File: config.mk
export PLATFORM = ihp-sg13g2
export DESIGN_NAME = truth_table_sweeper_flat
export DESIGN_NICKNAME = d
export VERILOG_FILES = /design/src/rtl/truth_table_sweeper_if.sv /design/src/rtl/truth_table_sweeper.sv /design/src/flat_wrapper.sv
export SDC_FILE = /design/constraint.sdc
export NUM_CORES = 1
export LEC_CHECK = 0
export BUFFER_PORTS_ARGS = -buffer_cell sg13g2_buf_2
export CAP_MARGIN = 20
export CORE_MARGIN = 17
export CORE_UTILIZATION = 45
export CTS_CLUSTER_DIAMETER = 200
export DETAILED_ROUTE_END_ITERATION = 6
export PLACE_DENSITY = 0.71
export SLEW_MARGIN = 20
export SYNTH_ARGS = -nofsm -noshare
export SYNTH_HDL_FRONTEND = slang
export SYNTH_SLANG_ARGS = --single-unit
File: constraint.sdc
create_clock -name clk -period 1.04 [get_ports clk]
set_clock_uncertainty 0.15 [all_clocks]
set_input_delay 0.104 -clock clk [delete_from_list [all_inputs] [get_ports clk]]
set_output_delay 0.104 -clock clk [all_outputs]
set_load 0.05 [all_outputs]
File: src/rtl/truth_table_sweeper_if.sv
// Handshake and result bundle between a sweep requester and the truth-table sweeper.
// The requester (master) drives start and the DUT response; the sweeper (slave) drives stimulus and results.
interface truth_table_sweeper_if #(
  parameter int N_IN = 4
);
  logic            start;
  logic            dut_out;
  logic [N_IN-1:0] dut_in;
  logic            busy;
  logic            done;
  logic            pass;
  logic [N_IN:0]   err_cnt;
  logic [N_IN-1:0] first_fail;
  logic            first_fail_vld;

  modport master (
    output start, dut_out,
    input  dut_in, busy, done, pass, err_cnt, first_fail, first_fail_vld
  );

  modport slave (
    input  start, dut_out,
    output dut_in, busy, done, pass, err_cnt, first_fail, first_fail_vld
  );
endinterface

File: src/rtl/truth_table_sweeper.sv
// Walks every input vector of a combinational DUT in ascending order, holds each for HOLD
// cycles, and compares the response against the EXPECTED truth table at the last held cycle.
module truth_table_sweeper #(
  parameter int                  N_IN     = 4,
  parameter int                  HOLD     = 2,
  parameter logic [2**N_IN-1:0]  EXPECTED = 16'h8000
) (
  input logic                  clk,
  input logic                  rst,
  truth_table_sweeper_if.slave bus
);

  localparam int              HCW       = (HOLD > 1) ? $clog2(HOLD) : 1;
  localparam logic [HCW-1:0]  HOLD_LAST = HCW'(HOLD - 1);
  localparam logic [N_IN-1:0] V_LAST    = '1;

  typedef enum logic [1:0] {IDLE, RUN, DONE} state_t;

  state_t          r_state, w_state_nxt;
  logic [N_IN-1:0] r_dut_in, w_dut_in_nxt;
  logic [HCW-1:0]  r_hold_cnt, w_hold_cnt_nxt;
  logic            r_busy, w_busy_nxt;
  logic            r_done, w_done_nxt;
  logic [N_IN:0]   r_err_cnt, w_err_cnt_nxt;
  logic [N_IN-1:0] r_first_fail, w_first_fail_nxt;
  logic            r_first_fail_vld, w_first_fail_vld_nxt;

  logic w_sample;
  logic w_mismatch;

  always_ff @(posedge clk) begin
    if (rst) begin
      r_state          <= IDLE;
      r_dut_in         <= '0;
      r_hold_cnt       <= '0;
      r_busy           <= 1'b0;
      r_done           <= 1'b0;
      r_err_cnt        <= '0;
      r_first_fail     <= '0;
      r_first_fail_vld <= 1'b0;
    end else begin
      r_state          <= w_state_nxt;
      r_dut_in         <= w_dut_in_nxt;
      r_hold_cnt       <= w_hold_cnt_nxt;
      r_busy           <= w_busy_nxt;
      r_done           <= w_done_nxt;
      r_err_cnt        <= w_err_cnt_nxt;
      r_first_fail     <= w_first_fail_nxt;
      r_first_fail_vld <= w_first_fail_vld_nxt;
    end
  end

  // dut_out only reaches state through the sample edge, never an output directly
  assign w_sample   = (r_state == RUN) && (r_hold_cnt == HOLD_LAST);
  assign w_mismatch = (bus.dut_out != EXPECTED[r_dut_in]);

  always_comb begin
    w_state_nxt          = r_state;
    w_dut_in_nxt         = r_dut_in;
    w_hold_cnt_nxt       = r_hold_cnt;
    w_busy_nxt           = r_busy;
    w_done_nxt           = r_done;
    w_err_cnt_nxt        = r_err_cnt;
    w_first_fail_nxt     = r_first_fail;
    w_first_fail_vld_nxt = r_first_fail_vld;
    case (r_state)
      IDLE, DONE: begin
        if (bus.start) begin
          w_state_nxt          = RUN;
          w_dut_in_nxt         = '0;
          w_hold_cnt_nxt       = '0;
          w_busy_nxt           = 1'b1;
          w_done_nxt           = 1'b0;
          w_err_cnt_nxt        = '0;
          w_first_fail_nxt     = '0;
          w_first_fail_vld_nxt = 1'b0;
        end
      end
      RUN: begin
        if (w_sample) begin
          if (w_mismatch) begin
            w_err_cnt_nxt = r_err_cnt + (N_IN + 1)'(1);
            if (!r_first_fail_vld) begin
              w_first_fail_nxt     = r_dut_in;
              w_first_fail_vld_nxt = 1'b1;
            end
          end
          if (r_dut_in == V_LAST) begin
            w_state_nxt = DONE;
            w_busy_nxt  = 1'b0;
            w_done_nxt  = 1'b1;
          end else begin
            w_dut_in_nxt   = r_dut_in + N_IN'(1);
            w_hold_cnt_nxt = '0;
          end
        end else begin
          w_hold_cnt_nxt = r_hold_cnt + HCW'(1);
        end
      end
      default: w_state_nxt = IDLE;
    endcase
  end

  assign bus.dut_in         = r_dut_in;
  assign bus.busy           = r_busy;
  assign bus.done           = r_done;
  assign bus.pass           = r_done && (r_err_cnt == '0);
  assign bus.err_cnt        = r_err_cnt;
  assign bus.first_fail     = r_first_fail;
  assign bus.first_fail_vld = r_first_fail_vld;

endmodule
File: src/flat_wrapper.sv
// flat-port wrapper written by rule: the top's interface ports become plain ports
module truth_table_sweeper_flat 
#(
  parameter int                  N_IN     = 4,
  parameter int                  HOLD     = 2,
  parameter logic [2**N_IN-1:0]  EXPECTED = 16'h8000
)
  (clk, rst, bus_start, bus_dut_out, bus_dut_in, bus_busy, bus_done, bus_pass, bus_err_cnt, bus_first_fail, bus_first_fail_vld);
  truth_table_sweeper_if #(.N_IN(N_IN)) bus_i ();
  input logic clk;
  input logic rst;
  input wire logic [$bits(bus_i.start)-1:0] bus_start;
  input wire logic [$bits(bus_i.dut_out)-1:0] bus_dut_out;
  output wire logic [$bits(bus_i.dut_in)-1:0] bus_dut_in;
  output wire logic [$bits(bus_i.busy)-1:0] bus_busy;
  output wire logic [$bits(bus_i.done)-1:0] bus_done;
  output wire logic [$bits(bus_i.pass)-1:0] bus_pass;
  output wire logic [$bits(bus_i.err_cnt)-1:0] bus_err_cnt;
  output wire logic [$bits(bus_i.first_fail)-1:0] bus_first_fail;
  output wire logic [$bits(bus_i.first_fail_vld)-1:0] bus_first_fail_vld;
  assign bus_i.start = bus_start;
  assign bus_i.dut_out = bus_dut_out;
  assign bus_dut_in = bus_i.dut_in;
  assign bus_busy = bus_i.busy;
  assign bus_done = bus_i.done;
  assign bus_pass = bus_i.pass;
  assign bus_err_cnt = bus_i.err_cnt;
  assign bus_first_fail = bus_i.first_fail;
  assign bus_first_fail_vld = bus_i.first_fail_vld;
  truth_table_sweeper #(.N_IN(N_IN), .HOLD(HOLD), .EXPECTED(EXPECTED)) u_core (.clk(clk), .rst(rst), .bus(bus_i));
endmodule
== Word-level counts from Yosys, hierarchy flattened ==
Memories as Yosys holds them, arrays and structs flattened. A register that Yosys moved wholly into a read port is not among the register bits.
Index checks and enable logic that the tools add are counted.

* Latch bits: 0
* Register bits after elaboration: 19
* Input bits: 4
* Memories: 1
* Logic and storage cells: 69
* Bits in writable memories: 0
* Output and inout bits: 17
* Bits in read-only memories: 16

{| class="wikitable"
|+ Memories
! name !! words !! width !! read ports !! clocked after memory_dff !! write ports !! RTL line !! RTL
|-
| (no name shown) || 16 || 1 || 1 || 1 || 0 || truth_table_sweeper.sv:55 || <nowiki>assign w_mismatch = (bus.dut_out != EXPECTED[r_dut_in]);</nowiki>
|}

* Div/mod/pow operators: 0
* Shifts and indexed selects: 0
* Bitwise gates (word level): 0
* $mul: 0
* Magnitude comparators: 1
* $add $sub $neg: 3
* Equality and inequality tests: 11
* Reduce and logical (&&, ||, !) cells: 12
* Muxes and demuxes: 33

{| class="wikitable"
|+ Operators with widths
! kind !! number
|-
| 2-to-1 mux 4 bit || 8
|-
| case mux 4 bit (2 select lines) || 2
|-
| 2-to-1 mux 5 bit || 3
|-
| AND reduction 4 bit || 3
|-
| 2-to-1 mux 1 bit || 11
|-
| case mux 5 bit (2 select lines) || 1
|-
| != test 2 bit (second input constant) || 4
|-
| case mux 1 bit (2 select lines) || 4
|-
| 2-to-1 mux 2 bit || 3
|-
| AND reduction 3 bit || 2
|-
| adder 5 x 1 -> 5 bit (second input constant) || 1
|-
| logical NOT 5 bit || 1
|-
| less-than comparator 4 x 5 -> 1 bit (second input constant) || 1
|-
| AND reduction 5 bit || 1
|-
| adder 4 x 1 -> 4 bit (second input constant) || 1
|-
| equality test 4 bit (second input constant) || 1
|-
| != test 2 x 1 -> 1 bit (second input constant) || 2
|-
| case mux 2 bit (2 select lines) || 1
|-
| != test 3 bit (second input constant) || 1
|-
| equality test 2 x 1 -> 1 bit (second input constant) || 1
|-
| equality test 2 bit (second input constant) || 1
|-
| logical AND 1 bit || 2
|-
| logical NOT 2 bit || 1
|-
| nonzero test 2 bit || 1
|-
| other kinds (3) || 3
|}

== Depth between registers and ports, before layout ==
Gate-level depths: netlist (run 1).

* Depth after elaboration: 6
* Gate-level depth with buffers: 5

== Least setup slack after synthesis (run 1) ==
Ideal clock, no wire load.

* Path type: flip-flop to flip-flop
* Start: register u_core.r_dut_in[1] (netlist: u_core.bus.dut_in[1])
* End: register u_core.r_busy (netlist: u_core.bus.busy)
* Data arrival time: 0.836 ns
* Data required time: 0.764 ns
* Slack: -0.072 ns
* Cell stages (with the launch flop): 5
* Path buffers: 0
* Setup time: 0.126 ns
* Cells stage by stage: dfrbpq_1 > and3_1 > nand4_1 > nand2_1 > a21oi_1

* Word-level cells in the longest chain between the ends: 3

{| class="wikitable"
|+ Ends and longest elaborated chain
! element !! RTL line !! RTL
|-
| from (decl) || truth_table_sweeper.sv:20 || <nowiki>logic [N_IN-1:0] r_dut_in, w_dut_in_nxt;</nowiki>
|-
| from (signal assigned) || truth_table_sweeper.sv:43 || <nowiki>r_dut_in <= w_dut_in_nxt;</nowiki>
|-
| equality test 4 bit || truth_table_sweeper.sv:88 || <nowiki>if (r_dut_in == V_LAST) begin</nowiki>
|-
| != test 2 bit (no source line) || -- ||
|-
| AND reduction 4 bit (no source line) || -- ||
|-
| to (signal assigned) || truth_table_sweeper.sv:45 || <nowiki>r_busy <= w_busy_nxt;</nowiki>
|-
| to (decl) || truth_table_sweeper.sv:22 || <nowiki>logic r_busy, w_busy_nxt;</nowiki>
|}

Every way passes these cells.
A chain may end at the register's enable or synchronous reset.

== Worst setup path after layout (run 1) ==
* Start: register u_core.r_state[1]
* End: register u_core.r_dut_in[1] (netlist: u_core.bus.dut_in[1])

* Word-level cells in the longest chain between the ends: 4
* Elaborated cells on any way between the ends: 11
* Those cells by class: 5 x eq/ne; 1 x mux; 5 x reduce/logical

{| class="wikitable"
|+ Ends and longest elaborated chain
! element !! RTL line !! RTL
|-
| from (decl) || truth_table_sweeper.sv:19 || <nowiki>state_t r_state, w_state_nxt;</nowiki>
|-
| from (signal assigned) || truth_table_sweeper.sv:42 || <nowiki>r_state <= w_state_nxt;</nowiki>
|-
| equality test 2 bit, or another cell as far along || truth_table_sweeper.sv:66 || <nowiki>case (r_state)</nowiki>
|-
| OR reduction 2 bit / logical AND 1 bit (equally long branches) || truth_table_sweeper.sv:66, truth_table_sweeper.sv:54 ||
|-
| != test 2 bit (no source line), or another cell as far along || -- ||
|-
| AND reduction 4 bit (no source line) || -- ||
|}

Parallel ways exist; a longest one is shown, timed or not.

==> results.json, run 1 <==
{
  "synth_seq_area_share": 0.548,
  "worstMarginPinSlew_ns": 0.163,
  "p_per_area_nw_per_um2": 572,
  "vias": 1026,
  "drive_gt1_frac": 0.332,
  "cp.required_ns": 0.97,
  "core_um2": 3770,
  "ys_seq_elements": 20,
  "wl_per_cell_um": 21.2,
  "grt_pass1_wl_um": 5670,
  "grtUsagemetal4": 0,
  "finalNetCount": 188,
  "stdcell_count": 184,
  "seqCellArea_um2": 998,
  "rr_endpoint": "u_core.bus.dut_in[1]",
  "fin_area_um2": 2520,
  "max_freq_mhz": 918,
  "synth_cell_types": 26,
  "tns_ns": -0.125,
  "gp_congestion": 0.455,
  "io_pins": 21,
  "metal2_usage": 0.171,
  "insertion_delay_ns": 0.19,
  "ys_warn_count": 1,
  "cts_tree": "done",
  "switching_share": 0.163,
  "period_needed_ns": 1.09,
  "synthCells": 107,
  "critPathMaxFanout": 4,
  "p_seq_frac": 0.730,
  "dp_cells": 156,
  "nFillCells": 196,
  "die_h_um": 97.1,
  "finalSetupViolations": 6,
  "holdPathStages": 3,
  "power.internal_mw": 1.21,
  "clk_pin_slew_worst_paths_ns": 0.06,
  "fin_hold_ws_ns": 0.0293,
  "rr_startpoint": "u_core.r_state[1]",
  "vias_per_cell": 5.58,
  "drv_fanout": 0,
  "total_power_mw": 1.44,
  "status": "complete, but fails checks",
  "post-place-ws_ns": -0.0254,
  "violations": "negative setup slack",
  "drc": 0,
  "finalHoldViolCount": 0,
  "antenna_found_initial": 0,
  "ys_top_cells_by_area": "dfrbpq_1 (55%), o21ai_1 (5.6%), nand2_1 (4.9%)",
  "max_slew_margin": 0.935,
  "antenna_cells": 0,
  "port_buffers": 20,
  "vdd_drop_max_mv": 5.69,
  "syn2layout_area_growth_pct": 41.0,
  "rrSetupSlack_ns": -0.05,
  "switchingPower_mw": 0.235,
  "ys.flop_type": "dfrbpq_1",
  "initial_core_util": 0.474,
  "clkPwrFrac": 0.195,
  "numCtsBuffers": 5,
  "antenna_left": 0,
  "grt-busiest-layer": "Metal2",
  "rsz0062_at_grt": "true",
  "p_leak_nw": 90.9,
  "crit_type": "flop to flop",
  "use_metal3": 0.0698,
  "worst-r2r-cell-count": 6,
  "crit_path_end_kind": "flop",
  "rows": 16,
  "worstPathArrival_ns": 1.01,
  "clock_path_buffers": 2,
  "pwr-share-comb": 0.075,
  "initialDrtViolationCount": 98,
  "drt_wl_total_um": 3890,
  "track_usage": 0.0567,
  "grt_max_degree": 8,
  "cts_max_level": 2,
  "dr.pass1.iters": 4,
  "cts.sinks": 20,
  "cts-root-buf": "buf_2",
  "syn_avg_cell_area_um2": 16.7,
  "grt_pass1_vias": 880,
  "die_area_um2": 9420,
  "slew_viol_final": 0,
  "yosysTopAreaCell": "dfrbpq_1",
  "synth_top_area_share": 0.548,
  "tap-cell-count": 0,
  "yosys-top-cells-count": "dfrbpq_1 (20), inv_1 (12), nand2_1 (12), o21ai_1 (11), a21oi_1 (9)",
  "multi_input_area_um2": 771,
  "grt-ovfl-total": 0,
  "hold_end": "u_core.r_state[1]",
  "crit_path_start_kind": "flop",
  "yosysMostFrequentCell": "dfrbpq_1",
  "finish.utilization": 0.668,
  "dpl.hpwl_um": 2590,
  "post-route-period-util": 1.05,
  "place_area_um2": 2180,
  "synth_area_um2": 1790,
  "die_w_um": 97.1,
  "setup_slack_ns": -0.0495,
  "maxCapViolCount": 0,
  "min_from": "rst",
  "startpoint": "u_core.r_state[1]",
  "hold_class": "input pin to flop"
}
-- worst max path at each step --
stage                     cells after the start                        to  slack [ns]
after floorplan                               3      u_core.bus.dut_in[1]        0.01
final                                         6      u_core.bus.dut_in[1]       -0.05
after detailed placement                      6     u_core.bus.err_cnt[4]       -0.03
after CTS                                     4  u_core.bus.first_fail[3]      0.0001
after global routing                          6      u_core.bus.dut_in[1]       -0.08
after global placement                        6     u_core.bus.err_cnt[4]      -0.005
-- critical path, cell delays in order (launching register included) --
cell and delay (ns):
dfrbpq_2 0.21, buf_8 0.07, nor2b_2 0.08, buf_1 0.10
nand4_1 0.14, mux2_1 0.17, nor2_2 0.05
-- final cells by class --
type,instances,area share
tie,20,0.0576
multi-input combinational,72,0.306
inverter,12,0.0259
sequential,20,0.396
clock buffer,7,0.0237
timing repair buffer,53,0.191
-- power by group through the flow --
stage,combinational (mW),clock (mW),sequential (mW)
after global routing,0.118,0.322,1.05
final,0.109,0.281,1.05
after CTS,0.0907,0.288,1.05
after detailed placement,0.0797,0,1.07
after global placement,0.0785,0,1.07
after floorplan,0.0492,0,1.08
-- cells in the final DEF, fill, tap and decap left out --
master,Yosys,layout
a21o_1,1,1
a21oi_1,9,7
a21oi_2,0,2
a22oi_1,5,5
and2_1,1,1
and3_1,2,2
and4_1,1,1
buf_1,0,24
buf_2,0,32
buf_4,2,1
buf_8,0,2
dfrbpq_1,20,10
dfrbpq_2,0,10
dlygate4sd3_1,0,1
inv_1,12,12
mux2_1,1,1
nand2_1,12,9
nand2_2,0,3
nand2b_1,3,2
nand2b_2,1,2
nand3_1,7,7
nand3b_1,2,2
nand4_1,3,3
nor2_1,4,2
nor2_2,1,3
nor2b_1,1,1
nor2b_2,2,2
nor3_2,0,1
nor4_2,1,3
o21ai_1,11,11
tiehi,1,20
xnor2_1,1,1
-- flip-flops by register name, summed over array words and instances (netlist names), named ones only --
register / count
u_core.bus.done: 1
u_core.bus.dut_in: 4
u_core.bus.first_fail_vld: 1
u_core.bus.busy: 1
u_core.r_hold_cnt: 1
u_core.r_state: 2
u_core.bus.err_cnt: 5
u_core.bus.first_fail: 4
-- cell families (layout without fill, tap and decap cells) --
group / Yosys count / after routing / share of synthesized area
other cells: 1 / 20 / 0.00406
compound gates: 26 / 26 / 0.139
buf+inv: 14 / 72 / 0.0527
xor+xnor: 1 / 1 / 0.00811
flops: 20 / 20 / 0.548
simple gates: 44 / 44 / 0.238
mux: 1 / 1 / 0.0101
-- repair_timing --
item | 4_1_cts | 5_1_grt
gates resized for setup | 9 | 14
setup endpoints to repair | 10 | 18
hold buffers | 1 | 0
endpoints found under the hold margin | 1 | 0
setup buffers | 8 | 12
pin swaps | 5 | 16
-- metal layers --
metal	vias to the layer above	wire (um)
Metal3	48	1350
Metal4	0	274
Metal1	517	-
Metal2	461	2270
Metal5	-	0
(Power assumes the default switching activity.)
==> run 2, diff against run 1 <==
SETUP_SLACK_MARGIN = 0.1   (was default)
==> results.json, run 2 (synthesized netlist as in run 1, its figures left out) <==
{
  "max_slew_margin": 0.921,
  "tap-cell-count": 0,
  "critPathTopFamily": "simple AND/OR/NAND/NOR gates",
  "path_buf_inv": 1,
  "post-route-period-util": 1.03,
  "cp_slowest_stage_delay_ns": 0.21,
  "dr.pass1.iters": 4,
  "setup_slack_ns": -0.0353,
  "largest_register_ffs": 5,
  "die_area_um2": 9420,
  "initialDrtViolationCount": 60,
  "die_h_um": 97.1,
  "layout_commonest_cell": "buf_2",
  "dpl.hpwl_um": 2590,
  "rows": 16,
  "p_leak_nw": 90.5,
  "max_freq_mhz": 930,
  "drt_wl_total_um": 3810,
  "maxCapViolCount": 0,
  "wl_per_cell_um": 21.0,
  "cts_tree": "done",
  "port_buffers": 20,
  "drive_gt1_frac": 0.374,
  "io_pins": 21,
  "core_um2": 3770,
  "crit_path_start_kind": "flop",
  "multi_input_area_um2": 778,
  "final_cell_mix": "buf_2 (28), tiehi (20), buf_1 (17), inv_1 (12)",
  "crit_path_end_kind": "primary output",
  "clock_path_buffers": 2,
  "cts_max_level": 2,
  "numCtsBuffers": 5,
  "vdd_drop_max_mv": 4.05,
  "finalNetCount": 186,
  "fin_hold_ws_ns": 0.0480,
  "drv_fanout": 0,
  "nFillCells": 177,
  "total_power_mw": 1.44,
  "seqCellArea_um2": 1000,
  "antenna_found_initial": 0,
  "grt_pass1_wl_um": 5640,
  "clk_pin_slew_worst_paths_ns": 0.06,
  "cts-root-buf": "buf_2",
  "worstMarginPinSlew_ns": 0.198,
  "tns_ns": -0.0998,
  "gp_congestion": 0.455,
  "slew_viol_final": 0,
  "finalSetupViolations": 11,
  "violations": "negative setup slack",
  "antenna_cells": 0,
  "track_usage": 0.0571,
  "syn2layout_area_growth_pct": 47.1,
  "status": "complete, but fails checks",
  "period_needed_ns": 1.08,
  "rsz0062_at_grt": "true",
  "p_per_area_nw_per_um2": 548,
  "cts.sinks": 20,
  "finalHoldViolCount": 0,
  "cp_slowest_cell": "dfrbpq_2",
  "crit_type": "flop to primary output",
  "grt_pass1_vias": 927,
  "hold_class": "input pin to flop",
  "worstPathArrival_ns": 0.82,
  "initial_core_util": 0.474,
  "vias": 1029,
  "drc": 0,
  "path_cells": "nor4_2, and3_2, buf_8",
  "antenna_left": 0,
  "critPathMaxFanout": 2,
  "cp.required_ns": 0.79,
  "insertion_delay_ns": 0.19,
  "vias_per_cell": 5.65,
  "grt_max_degree": 7,
  "die_w_um": 97.1,
  "grt-ovfl-total": 0
}
[run 2: worst register-to-register path: cells and delay by family (launching register included)]
| family | cells | stage delay [ns] |
|---|---|---|
| AOI/OAI and AO/OA | 2 | 0.30 |
| and+or+nand+nor | 2 | 0.28 |
| DFF | 1 | 0.21 |
[run 2: power by group]
| group | switching, mW | internal (mW) |
|---|---|---|
| combinational | 0.0639 | 0.0457 |
| clock | 0.159 | 0.117 |
| sequential | 0.00654 | 1.05 |
[run 2: cell type report]
class / instances / area share
timing repair buffer: 51 / 0.221
sequential: 20 / 0.380
multi-input combinational: 72 / 0.296
clock buffer: 7 / 0.0228
inverter: 12 / 0.0248
tie: 20 / 0.0552
[run 2: repair_timing]
action | in CTS | in global routing
gates resized for setup | 21 | 17
setup endpoints to repair | 22 | 27
hold buffers | 2 | 0
endpoints found under the hold margin | 3 | 0
pin swaps | 14 | 11
setup buffers | 13 | 6
[run 2: per-layer routing]
metal,wire [um],share of wire,GRT usage
Metal2,2170,0.57,0.159
Metal3,1370,0.36,0.0804
Metal4,209,0.055,0
Metal5,61,0.016,0
[run 2: path summary, 6_finish.rpt]
kind / slack [ns] / depth (start not counted) / endpoint / from
worst min register to register: 0.16 / 2 / u_core.bus.first_fail[3] / u_core.bus.first_fail[3]
worst min-delay path: 0.05 / 3 / u_core.r_state[1] / rst
worst max-delay path: -0.04 / 3 / bus_pass / u_core.bus.err_cnt[3]
worst max register to register: -0.01 / 4 / u_core.bus.first_fail[2] / u_core.r_state[0]
[run 2: through the flow]
step,worst slack (ns),util,cells,area [um2]
2_1_floorplan,0.0467,-,126,1950
3_3_place_gp,-0.0237,0.579,154,2180
3_5_place_dp,-0.0355,0.579,154,2180
4_1_cts,-0.00854,0.660,176,2490
5_1_grt,-0.116,0.697,182,2630
6_report,-0.0353,0.697,182,2630
